File: src/rtl/fetch_pkg.sv
// Shared types and constants for the fetch stage and its buffer.
package fetch_pkg;

   localparam int unsigned INST_BYTES = 4;

   typedef struct packed {
      logic [31:0] pc;
      logic [31:0] inst;
   } fetch_entry_t;

   typedef enum logic {
      FS_RUN,
      FS_FAULT
   } fetch_state_t;

endpackage

File: src/rtl/fetch_stage_if.sv
// Bundle of the fetch stage's memory, redirect and decode-side signals.
interface fetch_stage_if;

   logic [31:0] imem_addr;
   logic [31:0] imem_inst;
   logic        redirect_valid;
   logic [31:0] redirect_pc;
   logic        out_valid;
   logic        out_ready;
   logic [31:0] out_pc;
   logic [31:0] out_inst;
   logic        fetch_fault;

   modport master (
      output imem_addr,
      input  imem_inst,
      input  redirect_valid,
      input  redirect_pc,
      output out_valid,
      input  out_ready,
      output out_pc,
      output out_inst,
      output fetch_fault
   );

   modport slave (
      input  imem_addr,
      output imem_inst,
      output redirect_valid,
      output redirect_pc,
      input  out_valid,
      output out_ready,
      input  out_pc,
      input  out_inst,
      input  fetch_fault
   );

endinterface

File: src/rtl/fetch_fifo.sv
// Power-of-two circular buffer of fetched entries; flush dominates push/pop.
module fetch_fifo
   import fetch_pkg::*;
#(
   parameter int unsigned DEPTH = 4,
   parameter type         T     = fetch_entry_t
) (
   input  logic clk,
   input  logic rst,
   input  logic push,
   input  logic pop,
   input  logic flush,
   input  T     din,
   output logic full,
   output logic empty,
   output T     head
);

   localparam int unsigned AW = $clog2(DEPTH);

   logic [AW-1:0] wr_ptr;
   logic [AW-1:0] rd_ptr;
   logic [AW:0]   count;
   T              mem [DEPTH];

   always_ff @(posedge clk) begin
      if (!rst && !flush && push) begin
         mem[wr_ptr] <= din;
      end
   end

   always_ff @(posedge clk) begin
      if (rst || flush) begin
         wr_ptr <= '0;
         rd_ptr <= '0;
         count  <= '0;
      end else begin
         if (push) wr_ptr <= wr_ptr + 1'b1;
         if (pop)  rd_ptr <= rd_ptr + 1'b1;
         unique case ({push, pop})
            2'b10:   count <= count + 1'b1;
            2'b01:   count <= count - 1'b1;
            default: count <= count;
         endcase
      end
   end

   assign full  = (count == (AW+1)'(DEPTH));
   assign empty = (count == '0);
   // Empty reads as zero so the reset/flush view of the head is deterministic.
   assign head  = empty ? '0 : mem[rd_ptr];

endmodule

File: src/rtl/fetch_stage.sv
// PC generator feeding a combinational instruction ROM, buffering {pc, inst}
// for decode and restarting on execute redirects.
module fetch_stage
   import fetch_pkg::*;
#(
   parameter logic [31:0] RESET_PC   = 32'h0000_0000,
   parameter int unsigned DEPTH      = 4,
   parameter int unsigned IMEM_WORDS = 32768
) (
   input logic           clk,
   input logic           rst,
   fetch_stage_if.master fs
);

   // 34 bits so a ROM covering the whole 4 GiB space does not overflow the limit.
   localparam logic [33:0] PC_LIMIT = 34'(IMEM_WORDS) * 34'(INST_BYTES);

   fetch_state_t state_q;
   fetch_state_t state_d;
   logic [31:0]  pc_q;
   logic         fault_q;
   logic         in_range;
   logic         push;
   logic         pop;
   logic         full;
   logic         empty;
   fetch_entry_t din;
   fetch_entry_t head;

   assign in_range = ({2'b00, pc_q} < PC_LIMIT);
   assign pop      = !empty && fs.out_ready;
   assign din      = '{pc: pc_q, inst: fs.imem_inst};

   always_comb begin
      state_d = state_q;
      push    = 1'b0;
      unique case (state_q)
         FS_RUN: begin
            if (fs.redirect_valid) begin
               state_d = FS_RUN;
            end else if (!in_range) begin
               state_d = FS_FAULT;
            end else begin
               push = !full || pop;
            end
         end
         FS_FAULT: begin
            if (fs.redirect_valid) state_d = FS_RUN;
         end
         default: state_d = FS_RUN;
      endcase
   end

   always_ff @(posedge clk) begin
      if (rst) begin
         state_q <= FS_RUN;
         pc_q    <= RESET_PC;
         fault_q <= 1'b0;
      end else begin
         state_q <= state_d;
         fault_q <= (state_d == FS_FAULT);
         if (fs.redirect_valid) begin
            pc_q <= fs.redirect_pc & ~32'h3;
         end else if (push) begin
            pc_q <= pc_q + 32'(INST_BYTES);
         end
      end
   end

   fetch_fifo #(
      .DEPTH (DEPTH),
      .T     (fetch_entry_t)
   ) u_fifo (
      .clk   (clk),
      .rst   (rst),
      .push  (push),
      .pop   (pop),
      .flush (fs.redirect_valid),
      .din   (din),
      .full  (full),
      .empty (empty),
      .head  (head)
   );

   assign fs.imem_addr   = pc_q;
   assign fs.out_valid   = !empty;
   assign fs.out_pc      = head.pc;
   assign fs.out_inst    = head.inst;
   assign fs.fetch_fault = fault_q;

endmodule

File: src/flat_wrapper.sv
// flat-port wrapper written by rule: the top's interface ports become plain ports
module fetch_stage_flat import fetch_pkg::*;
#(
   parameter logic [31:0] RESET_PC   = 32'h0000_0000,
   parameter int unsigned DEPTH      = 4,
   parameter int unsigned IMEM_WORDS = 32768
)
  (clk, rst, fs_imem_addr, fs_imem_inst, fs_redirect_valid, fs_redirect_pc, fs_out_valid, fs_out_ready, fs_out_pc, fs_out_inst, fs_fetch_fault);
  fetch_stage_if fs_i ();
  input logic clk;
  input logic rst;
  output wire logic [$bits(fs_i.imem_addr)-1:0] fs_imem_addr;
  input wire logic [$bits(fs_i.imem_inst)-1:0] fs_imem_inst;
  input wire logic [$bits(fs_i.redirect_valid)-1:0] fs_redirect_valid;
  input wire logic [$bits(fs_i.redirect_pc)-1:0] fs_redirect_pc;
  output wire logic [$bits(fs_i.out_valid)-1:0] fs_out_valid;
  input wire logic [$bits(fs_i.out_ready)-1:0] fs_out_ready;
  output wire logic [$bits(fs_i.out_pc)-1:0] fs_out_pc;
  output wire logic [$bits(fs_i.out_inst)-1:0] fs_out_inst;
  output wire logic [$bits(fs_i.fetch_fault)-1:0] fs_fetch_fault;
  assign fs_imem_addr = fs_i.imem_addr;
  assign fs_i.imem_inst = fs_imem_inst;
  assign fs_i.redirect_valid = fs_redirect_valid;
  assign fs_i.redirect_pc = fs_redirect_pc;
  assign fs_out_valid = fs_i.out_valid;
  assign fs_i.out_ready = fs_out_ready;
  assign fs_out_pc = fs_i.out_pc;
  assign fs_out_inst = fs_i.out_inst;
  assign fs_fetch_fault = fs_i.fetch_fault;
  fetch_stage #(.RESET_PC(RESET_PC), .DEPTH(DEPTH), .IMEM_WORDS(IMEM_WORDS)) u_core (.clk(clk), .rst(rst), .fs(fs_i));
endmodule
File: config.mk
export PLATFORM = ihp-sg13g2
export DESIGN_NAME = fetch_stage_flat
export DESIGN_NICKNAME = d
export VERILOG_FILES = /design/src/rtl/fetch_pkg.sv /design/src/rtl/fetch_stage_if.sv /design/src/rtl/fetch_fifo.sv /design/src/rtl/fetch_stage.sv /design/src/flat_wrapper.sv
export SDC_FILE = /design/constraint.sdc
export NUM_CORES = 1
export LEC_CHECK = 0
export BUFFER_PORTS_ARGS = -buffer_cell sg13g2_buf_2
export CELL_PAD_IN_SITES_DETAIL_PLACEMENT = 1
export CELL_PAD_IN_SITES_GLOBAL_PLACEMENT = 1
export CORE_MARGIN = 17
export CORE_UTILIZATION = 55
export CTS_BUF_LIST = sg13g2_buf_4 sg13g2_buf_8
export DETAILED_ROUTE_END_ITERATION = 10
export MAX_ROUTING_LAYER = Metal4
export PLACE_DENSITY_LB_ADDON = 0.05
export SYNTH_ARGS = -nofsm -noshare
export SYNTH_HDL_FRONTEND = slang
export SYNTH_HIERARCHICAL = 1
export SYNTH_SLANG_ARGS = --single-unit
File: constraint.sdc
create_clock -name clk -period 2.7 [get_ports clk]
set_input_delay 0.405 -clock clk [delete_from_list [all_inputs] [get_ports clk]]
set_output_delay 0.405 -clock clk [all_outputs]
set_load 0.01 [all_outputs]
==> summary.md, run 1 <==
| Metric | Value |
|---|---|
| Critical path data arrival time | `2.40 ns` |
| DRC viols | `0` |
| Synth area leader | `dfrbpq_1` |
| TNS Setup | `0 ns` |
| Ratio of total power to cell area | `313 mW/mm^2` |
| Number of buffers added for setup after CTS | `0` |
| Clk Latency, worst-skew pair | `0.28 ns` |
| Final nets | `around 1500` |
| Number of global-route vias before repair | `9540` |
| FF+latch count, synth | `just under 300` |
| Highest net fanout along the worst path | `8` |
| Routability Congestion | `~0.66` |
| Number of levels in the clock H-tree | `3` |
| Basic-gate share of the synthesized area counting and, or, nand and nor cells | `6.06%` |
| Max_cap viols | `0` |
| Portion of total power attributed to the clock network | `25.9%` |
| Clock Path Buffers | `3` |
| Lkg Pwr | `around 1000 nW` |
| Rows | `56` |
| Die W | `roughly 250 um` |
| Required arrival time at the worst endpoint | `2.86 ns` |
| Cells taking the most area after synthesis | `dfrbpq_1 (58%), mux2_1 (18%), mux4_1 (9.7%)` |
| Hold Fails Final Rpt | `0` |
| Type of element launching the critical path | `flip-flop` |
| Detail Placement HPWL | `34.2 mm` |
| Main synth FF type | `dfrbpq_1` |
| Largest net degree at the start of global routing | `9` |
| Number of max-fanout violations in the final report | `0` |
| Vias | `8172` |
| Number of pins with negative max-slew slack in the final report | `0` |
| Share of final-layout standard cells stronger than drive strength 1 | `16.4%` |
| Die area | `approximately 0.06 mm^2` |
| Number of gates resized after CTS | `0` |
| Net switching power of the design | `0.00137 W` |
| Syn Inst Count | `928` |
| Register area | `0.0145 mm^2` |
| Number of design-rule violations left by the first detailed-router iteration | `260` |
| Type of the most critical hold path | `input port to flip-flop` |
| Total of hold buffers inserted after clock tree synthesis | `0` |
| Overflow after GRT | `0` |
| Initial antenna violation count | `0` |
| Multiplexer share of the synthesized area | `28.5%` |
| Floorplan Core Area | `0.0451 mm^2` |
| VDD IR max | `around 0.0035 V` |
| Pin slew with the least headroom to its limit | `0.453 ns` |
| Commonest non-fill, non-tap cells in the layout | `dfrbpq_1 (296), tiehi (296), mux2_1 (256), buf_2 (172), buf_1 (80)` |
| Setup repair after global routing missed its margin | `no` |
| Worst-case headroom to the max-slew limit | `between 80% and 90%` |
| Mean instance size in the synthesized netlist | `27.1 um^2` |
| TritonCTS clock tree | `done` |
| Type of element capturing the critical path | `flip-flop` |
| Routed WL | `44.5 mm` |
| CTS clock-pin slew for the worst setup and hold paths | `0.03 ns` |
| Post-Syn Area | `0.0251 mm^2` |
| Num CTS Buffers | `46` |
| Total number of yosys warnings | `5` |
| Area of the multi-input gates | `0.00940 mm^2` |
| Area Overhead vs Synth | `17.7%` |
| Clock root buffer | `buf_8` |
| Largest family of logic cells by synthesized area | `multiplexers` |
| Vias per cell | `5.54` |
| Combinational power share | `6.1%` |
| Clock period minus final worst setup slack | `2.24 ns` |
| Count of port buffers added during placement | `~160` |
| Parity-gate share of the synthesized area counting xor and xnor cells | `~1.0%` |
| Worst setup skew after layout | `between 0.006 and 0.007 ns` |
| Share of the cycle needed by the critical path after routing | `82.9%` |
| Number of well-tap cells placed | `0` |
| Fill cells | `2495` |
| Routed length per placed instance | `between 30 and 40 um` |
| Effective utilization at floorplan | `~56%` |
| Fmax achieved | `about 450 MHz` |
| Antenna diode count | `0` |
| Int Power | `0.00789 W` |
| Post-synthesis sequential area ratio | `approximately 58%` |
| Synth top area share | `57.7%` |
| Part of the power in registers | `around two thirds` |
| Initial DRT Pass Iterations | `6` |
| Fraction of the mapped netlist area in compound gates | `under 10%` |
| Final antenna-violating net count | `0` |
| Io pins | `166` |
| Finished Core Util | `65.6%` |
| Final count of negative-setup-slack endpoints | `0` |
| Count of cell types in the netlist | `35` |
| Number of clock sinks seen by CTS | `roughly 300` |
| First-pass GRT wire length | `approximately 70 mm` |
| Start-to-end type of the worst setup path | `flip-flop to flip-flop` |
| Net Sw Frac | `between 10 and 15%` |
| Total routing usage reported by global routing | `13.2%` |
| Floorplan die height | `248 um` |
| Outcome | `finished clean` |
-- critical path, cell delays in order, from the launching register on --
cell and delay [ns]:
dfrbpq_1 0.24, nor4_2 0.22, nand4_1 0.30, nor3_1 0.36, nor2b_2 0.20, nand3_1 0.27
buf_4 0.20, buf_2 0.16, mux2_1 0.16
-- flip-flops by register name, summed over array words and instances (netlist names), named ones only --
signal                 count
u_core/u_fifo/wr_ptr       2
u_core/fs.fetch_fault      1
u_core/u_fifo/rd_ptr       2
u_core/u_fifo/count        3
u_core/fs.imem_addr       30
u_core/u_fifo/mem        256
-- logic make-up (layout without fill, tap and decap cells) --
| logic type | Yosys count | in the layout |
|---|---|---|
| AO/OA/AOI/OAI | 48 | 48 |
| flip-flops | 296 | 296 |
| AND/OR/NAND/NOR | 165 | 165 |
| other | 3 | 306 |
| buffers and inverters | 74 | 317 |
| multiplexers | 324 | 324 |
| XOR/XNOR | 18 | 18 |
-- routing by layer --
metal   routed length (um)  global-route usage, %  share of wire [%]  vias up
Metal5                   0                      -                  0        -
Metal4                 233                      0               0.52        0
Metal3               19600                   15.1                 44       33
Metal2               24700                   23.9                 55     3689
Metal1                   -                      -                  -     4450
-- cell type report --
class                      count  share of cell area (%)
tie                          306                    7.51
sequential                   296                    49.0
multi-input combinational    555                    31.8
clock buffer                  49                    3.91
inverter                       8                   0.147
timing repair buffer         260                    7.66
-- power groups by stage --
| stage | sequential, W | clock, W | combinational (W) |
|---|---|---|---|
| after floorplan | 0.00633 | 0 | 0.000414 |
| after global placement | 0.00635 | 0 | 0.000550 |
| after detailed placement | 0.00635 | 0 | 0.000561 |
| after CTS | 0.00629 | 0.00244 | 0.000565 |
| after global routing | 0.00630 | 0.00260 | 0.000617 |
| final | 0.00629 | 0.00240 | 0.000568 |
-- metrics by stage --
| step | cells | total power, W | hold slack (ns) | instance area [um^2] | setup slack (ns) |
|---|---|---|---|---|---|
| finish | 1474 | 0.00926 | 0.298 | 29600 | 0.463 |
| global route | 1474 | 0.00953 | 0.270 | 29600 | 0.207 |
| CTS | 1474 | 0.00930 | 0.277 | 29600 | 0.395 |
| detailed placement | 1425 | 0.00691 | 0.309 | 28400 | 0.423 |
| global placement | 1425 | 0.00690 | 0.308 | 28400 | 0.433 |
| floorplan | 1231 | 0.00674 | 0.299 | 27300 | 0.843 |
-- cell usage after synthesis (2+ instances only) --
cell        n
nand4_1     5
nor4_1      5
nor2b_1    67
dfrbpq_1  296
xnor2_1    12
a21oi_1    30
buf_2      13
buf_16      7
and3_1      2
nor3_1      7
a22oi_1     2
buf_1      16
nor2_1     13
tiehi       2
nor4_2      5
nand2_1    37
buf_8      20
or2_1       3
o21ai_1    14
mux2_1    256
inv_1       8
buf_4      10
and4_1      3
nand2b_1    2
mux4_1     64
mux2_2      4
and2_1      5
xor2_1      6
nand3_1     8
-- path summary, 6_finish.rpt --
check,from,to,cells after the start,slack [ns]
min,fs_redirect_pc[20],u_core/fs.imem_addr[20],3,0.30
min reg2reg,u_core/u_fifo/mem[3][42],u_core/u_fifo/mem[3][42],1,0.32
max reg2reg,u_core/fs.imem_addr[28],u_core/u_fifo/mem[1][23],8,0.46
max,u_core/fs.imem_addr[28],u_core/u_fifo/mem[1][23],8,0.46
No activity file was read; power rests on OpenSTA's default activity.
==> run 2: changes to the inputs <==
--- a/config.mk
+++ b/config.mk
@@ -9,7 +9,7 @@
 export CELL_PAD_IN_SITES_DETAIL_PLACEMENT = 1
 export CELL_PAD_IN_SITES_GLOBAL_PLACEMENT = 1
 export CORE_MARGIN = 17
-export CORE_UTILIZATION = 55
+export CORE_UTILIZATION = 46
 export CTS_BUF_LIST = sg13g2_buf_4 sg13g2_buf_8
 export DETAILED_ROUTE_END_ITERATION = 10
 export MAX_ROUTING_LAYER = Metal4
==> constraint.sdc (replaced) <==
create_clock -name clk -period 1.9 [get_ports clk]
set_input_delay 0.285 -clock clk [delete_from_list [all_inputs] [get_ports clk]]
set_output_delay 0.285 -clock clk [all_outputs]
set_load 0.01 [all_outputs]
==> summary.md, run 2 (synthesis results as in run 1) <==
| Metric | Value |
|---|---|
| Routed WL | `45.0 mm` |
| Fill cells | `3215` |
| Type of the most critical hold path | `input port to flip-flop` |
| Net Sw Frac | `15.0%` |
| Outcome | `finished clean` |
| Worst-case headroom to the max-slew limit | `87.4%` |
| Number of design-rule violations left by the first detailed-router iteration | `between 200 and 300` |
| Antenna diode count | `0` |
| Ratio of total power to cell area | `441 mW/mm^2` |
| Portion of total power attributed to the clock network | `26.2%` |
| Largest net degree at the start of global routing | `9` |
| Overflow after GRT | `0` |
| Total routing usage reported by global routing | `a little under an eighth` |
| Required arrival time at the worst endpoint | `just over 2 ns` |
| Number of pins with negative max-slew slack in the final report | `0` |
| Worst path cell trace | `nor3_2 -> nand2b_1 -> and2_1 -> nor3_1 -> buf_1 -> nand4_1 -> buf_4 -> buf_2 -> mux2_1` |
| Lkg Pwr | `1540 nW` |
| Finished Core Util | `around 56%` |
| Max_cap viols | `0` |
| Setup repair after global routing missed its margin | `no` |
| Area Overhead vs Synth | `19.0%` |
| CTS clock-pin slew for the worst setup and hold paths | `0.03 ns` |
| Type of element capturing the critical path | `flip-flop` |
| DRC viols | `0` |
| Final count of negative-setup-slack endpoints | `0` |
| Detail Placement HPWL | `34.5 mm` |
| Delay contributed by the slowest stage of the critical path | `0.24 ns` |
| Final nets | `1566` |
| Die area | `0.0717 mm^2` |
| Metal4 routed wirelength | `88 um` |
| Largest reg by FF count | `u_core/u_fifo/mem` |
| Clock root buffer | `buf_8` |
| Share of final-layout standard cells stronger than drive strength 1 | `18.5%` |
| Die W | `268 um` |
| DP Area | `0.0287 mm^2` |
| Routed length per placed instance | `approximately 30 um` |
| Num CTS Buffers | `46` |
| Wire length on Metal2 | `24.3 mm` |
| Clk Latency, worst-skew pair | `~0.29 ns` |
| Int Power | `0.0112 W` |
| Commonest non-fill, non-tap cells in the layout | `dfrbpq_1 (296), tiehi (296), mux2_1 (256), buf_2 (195), buf_1 (69)` |
| TNS Setup | `0 ns` |
| Pin slew with the least headroom to its limit | `0.315 ns` |
| Fmax achieved | `573 MHz` |
| Number of global-route vias before repair | `9543` |
| Start-to-end type of the worst setup path | `flip-flop to flip-flop` |
| Non-Filler Cell Area, Final | `0.0299 mm^2` |
| Worst Reg2Reg Path Length in Cells | `9` |
| Max reg flops | `between 200 and 300` |
| Hold Fails Final Rpt | `0` |
| Final antenna-violating net count | `0` |
| Critical path data arrival time | `about 1.9 ns` |
| Routability Congestion | `0.649` |
| Clock period minus final worst setup slack | `1.74 ns` |
| Total of hold buffers inserted after clock tree synthesis | `0` |
| Rows | `a little over 60` |
| Vias per cell | `5.45` |
| Endpoint of the worst setup timing path | `u_core/u_fifo/mem[3][7]` |
| Combinational power share | `just over 6%` |
| Buffers & Inverters on Critical Path | `3` |
| First-pass GRT wire length | `69.6 mm` |
| Count of port buffers added during placement | `161` |
| Vias | `just over 8000` |
| Reg-to-Reg End | `u_core/u_fifo/mem[3][7]` |
| Share of the cycle needed by the critical path after routing | `91.8%` |
| Metal3 global-route usage | `13.7%` |
| Initial DRT Pass Iterations | `4` |
| Floorplan Core Area | `between 0.05 and 0.06 mm^2` |
| Cell depth of the worst setup path | `9` |
| Number of well-tap cells placed | `0` |
| GR Layer Usage Metal2 | `19.7%` |
| Worst Hold Margin | `0.171 ns` |
| Highest net fanout along the worst path | `8` |
| Worst setup skew after layout | `roughly 0.008 ns` |
| Source of the worst register-to-register timing path | `u_core/u_fifo/count[0]` |
| Number of non-filler instances in the completed layout | `1499` |
| Initial antenna violation count | `0` |
| Post-placement cell count | `1449` |
| Register-to-Register Setup Slack | `0.16 ns` |
| Effective utilization at floorplan | `a little under half` |
| Top Usage Layer GRT | `Metal2` |
| Clock Path Buffers | `3` |
| Slowest cell on the critical path | `dfrbpq_1` |
| Number of max-fanout violations in the final report | `0` |
| Part of the power in registers | `67.6%` |
| Number of clock sinks seen by CTS | `296` |
| Kind of cell adding the most delay to the critical path | `simple AND/OR/NAND/NOR gates` |
| Net switching power of the design | `0.00198 W` |
| TritonCTS clock tree | `done` |
| Type of element launching the critical path | `flip-flop` |
| VDD IR max | `0.00748 V` |
| Floorplan die height | `268 um` |
| Critical Path Source | `u_core/u_fifo/count[0]` |
| Total Metal3 wirelength after detailed routing | `20.6 mm` |
| Number of levels in the clock H-tree | `3` |
| Io pins | `approximately 170` |
| Metal4 track utilization from global routing | `0%` |
==> run 2: changes by cell type in the layout (fill, tap and decap cells not counted) <==
cell	change
nor3_2	+1
buf_8	-1
buf_1	-11
buf_2	+23
nor3_1	-1
buf_4	+14
==> run 2: through the flow <==
stage	total power (W)	setup WS, ns
6_report	0.0132	0.155
5_1_grt	0.0136	0.00118
4_1_cts	0.0133	0.0417
3_5_place_dp	0.00983	0.125
3_3_place_gp	0.00981	0.144
2_1_floorplan	0.00958	0.0433
==> run 2: worst min path at each step <==
stage                                   from                        to  cells past startpoint
CTS                       fs_redirect_pc[25]   u_core/fs.imem_addr[25]                      3
global route              fs_redirect_pc[20]   u_core/fs.imem_addr[20]                      3
floorplan           u_core/u_fifo/mem[1][10]  u_core/u_fifo/mem[1][10]                      1
detailed placement   u_core/u_fifo/mem[0][8]   u_core/u_fifo/mem[0][8]                      1
finish                    fs_redirect_pc[20]   u_core/fs.imem_addr[20]                      3
global placement    u_core/u_fifo/mem[2][62]  u_core/u_fifo/mem[2][62]                      1
==> run 2: per-layer routing <==
metal	vias up	share of wire, %
Metal1	4518	-
Metal3	9	46
Metal4	0	0.20
Metal2	3642	54
Metal5	-	0
==> run 2: timing repair <==
item | CTS | global route
hold endpoints to repair | 0 | 0
resized for setup | 5 | 4
setup endpoints to repair | 21 | 59
setup buffers | 0 | 1
pin swaps | 0 | 1
==> run 2: area by class of cell <==
cell class	count	area [um^2]	area share, %
clock buffer	49	1160	3.87
inverter	8	43.5	0.146
multi-input combinational	555	9400	31.5
sequential	296	14500	48.5
tie	306	2220	7.43
timing repair buffer	285	2570	8.61
==> run 2: worst min-delay path: stages <==
cell and delay (ns):
buf_2 0.06, nand2_1 0.03, a21oi_1 0.05
==> run 2: power by group through the flow <==
stage               Sequential [W]  Combinational [W]  Clock, W
floorplan                  0.00899           0.000588         0
global placement           0.00901           0.000805         0
detailed placement         0.00901           0.000815         0
CTS                        0.00892           0.000821   0.00353
global route               0.00894           0.000899   0.00375
finish                     0.00892           0.000819   0.00346
==> run 3: changes to the inputs <==
--- a/config.mk
+++ b/config.mk
@@ -5,13 +5,13 @@
 export SDC_FILE = /design/constraint.sdc
 export NUM_CORES = 1
 export LEC_CHECK = 0
-export BUFFER_PORTS_ARGS = -buffer_cell sg13g2_buf_2
 export CELL_PAD_IN_SITES_DETAIL_PLACEMENT = 1
 export CELL_PAD_IN_SITES_GLOBAL_PLACEMENT = 1
 export CORE_MARGIN = 17
-export CORE_UTILIZATION = 46
+export CORE_UTILIZATION = 49
 export CTS_BUF_LIST = sg13g2_buf_4 sg13g2_buf_8
 export DETAILED_ROUTE_END_ITERATION = 10
+export DONT_BUFFER_PORTS = 1
 export MAX_ROUTING_LAYER = Metal4
 export PLACE_DENSITY_LB_ADDON = 0.05
 export SYNTH_ARGS = -nofsm -noshare
==> summary.md, run 3 (synthesis results as in run 1) <==
| Metric | Value |
|---|---|
| Outcome | `finished clean` |
| Fmax achieved | `571 MHz` |
| Floorplan Core Area | `0.0504 mm^2` |
| Number of clock sinks seen by CTS | `between 200 and 300` |
| Worst setup skew after layout | `between 0.008 and 0.009 ns` |
| Number of design-rule violations left by the first detailed-router iteration | `231` |
| Share of final-layout standard cells stronger than drive strength 1 | `9.32%` |
| First-pass GRT wire length | `66.2 mm` |
| Clock Path Buffers | `3` |
| Routed WL | `43.5 mm` |
| Clk Latency, worst-skew pair | `0.28 ns` |
| Number of global-route vias before repair | `8786` |
| Io pins | `166` |
| Overflow after GRT | `0` |
| Total of hold buffers inserted after clock tree synthesis | `0` |
| Die area | `0.0678 mm^2` |
| Die W | `roughly 260 um` |
| Net switching power of the design | `0.00191 W` |
| Final count of negative-setup-slack endpoints | `0` |
| Buffers & Inverters on Critical Path | `2` |
| Fill cells | `2877` |
| Commonest non-fill, non-tap cells in the layout | `dfrbpq_1 (296), tiehi (296), mux2_1 (256), nor2b_1 (67)` |
| Highest net fanout along the worst path | `8` |
| Routability Congestion | `0.656` |
| Combinational power share | `~5.5%` |
| Vias | `7608` |
| Total routing usage reported by global routing | `a little under an eighth` |
| Effective utilization at floorplan | `49.8%` |
| Final antenna-violating net count | `0` |
| Initial antenna violation count | `0` |
| Portion of total power attributed to the clock network | `26.3%` |
| Largest reg by FF count | `u_core/u_fifo/mem` |
| Vias per cell | `between 5 and 6` |
| TritonCTS clock tree | `done` |
| Type of element launching the critical path | `flip-flop` |
| Kind of cell adding the most delay to the critical path | `buffers and inverters` |
| Max reg flops | `256` |
| TNS Setup | `0 ns` |
| Count of port buffers added during placement | `0` |
| Pin slew with the least headroom to its limit | `0.311 ns` |
| Setup repair after global routing missed its margin | `no` |
| Critical path data arrival time | `1.46 ns` |
| CTS clock-pin slew for the worst setup and hold paths | `0.03 ns` |
| Finished Core Util | `between 50 and 60%` |
| Floorplan die height | `260 um` |
| Lkg Pwr | `1420 nW` |
| Clock period minus final worst setup slack | `around 1.7 ns` |
| Required arrival time at the worst endpoint | `between 1.5 and 2 ns` |
| Max_cap viols | `0` |
| Sum of internal, switching and leakage power | `between 0.01 and 0.015 W` |
| Number of max-fanout violations in the final report | `0` |
| Slowest cell on the critical path | `dfrbpq_1` |
| Type of element capturing the critical path | `output port` |
| VDD IR max | `0.00673 V` |
| Area Overhead vs Synth | `14.0%` |
| Final nets | `1398` |
| Hold Fails Final Rpt | `0` |
| Antenna diode count | `0` |
| Largest net degree at the start of global routing | `27` |
| Number of pins with negative max-slew slack in the final report | `0` |
| Net Sw Frac | `14.6%` |
| Worst path cell trace | `buf_4 -> buf_2 -> mux4_1 -> nor2b_1` |
| DRC viols | `0` |
| Share of the cycle needed by the critical path after routing | `approximately 92%` |
| Delay contributed by the slowest stage of the critical path | `0.35 ns` |
| Number of well-tap cells placed | `0` |
| Int Power | `0.0112 W` |
| Rows | `59` |
| Number of levels in the clock H-tree | `3` |
| Part of the power in registers | `about two thirds` |
| Routed length per placed instance | `32.7 um` |
| Ratio of total power to cell area | `456 mW/mm^2` |
| Start-to-end type of the worst setup path | `flip-flop to output port` |
| Clock root buffer | `buf_8` |
| Type of the most critical hold path | `input port to flip-flop` |
| Num CTS Buffers | `46` |
| Initial DRT Pass Iterations | `4` |
| Detail Placement HPWL | `33.3 mm` |
| Worst-case headroom to the max-slew limit | `87.6%` |
==> run 3: routing by layer <==
| metal | GRT usage [%] | routed length, um |
|---|---|---|
| Metal2 | 20.0 | 23300 |
| Metal3 | 14.0 | 20100 |
| Metal4 | 0 | 97 |
| Metal5 | - | 0 |
==> run 3: repair_timing <==
action / in CTS / in global routing
setup endpoints to repair: 5 / 251
resized for setup: 1 / 3
pin swaps: 0 / 1
setup buffers: 0 / 1
==> run 3: power groups by stage <==
stage	clock [W]	sequential, W	combinational [W]
after floorplan	0	0.00899	0.000588
after global placement	0	0.00901	0.000701
after detailed placement	0	0.00901	0.000709
after CTS	0.00351	0.00892	0.000715
after global routing	0.00372	0.00894	0.000781
final	0.00344	0.00892	0.000714
==> run 3: path summary, 6_finish.rpt <==
path / cells past startpoint / slack [ns] / end / from
max: 4 / 0.15 / fs_out_inst[17] / flip-flop
min reg2reg: 1 / 0.32 / u_core/u_fifo/mem[1][9] / u_core/u_fifo/mem[1][9]
min: 1 / 0.07 / u_core/fs.imem_addr[18] / rst
max reg2reg: 9 / 0.24 / u_core/u_fifo/mem[3][3] / u_core/u_fifo/count[1]
==> run 3: worst reg2reg max path, stage delays in order (launching register included) <==
cell,delay (ns)
dfrbpq_1,0.23
nor3_1,0.07
nand2b_1,0.16
and2_1,0.19
nor3_2,0.15
buf_1,0.16
nand4_1,0.16
buf_4,0.16
buf_4,0.13
mux2_1,0.15
==> run 3: cell type report <==
type	count	area, um^2	area share, %
multi-input combinational	555	9400	32.8
clock buffer	49	1160	4.03
timing repair buffer	117	1330	4.65
sequential	296	14500	50.6
inverter	8	43.5	0.152
tie	306	2220	7.75
==> run 3: through the flow <==
stage	worst slack, ns	hold slack [ns]	instance area (um^2)	instances
after detailed placement	0.0602	0.309	27500	1281
after global routing	0.00441	0.0841	28700	1331
final	0.150	0.0713	28700	1331
after floorplan	0.0433	0.299	27300	1231
after global placement	0.106	0.308	27500	1281
after CTS	0.0250	0.0781	28600	1330
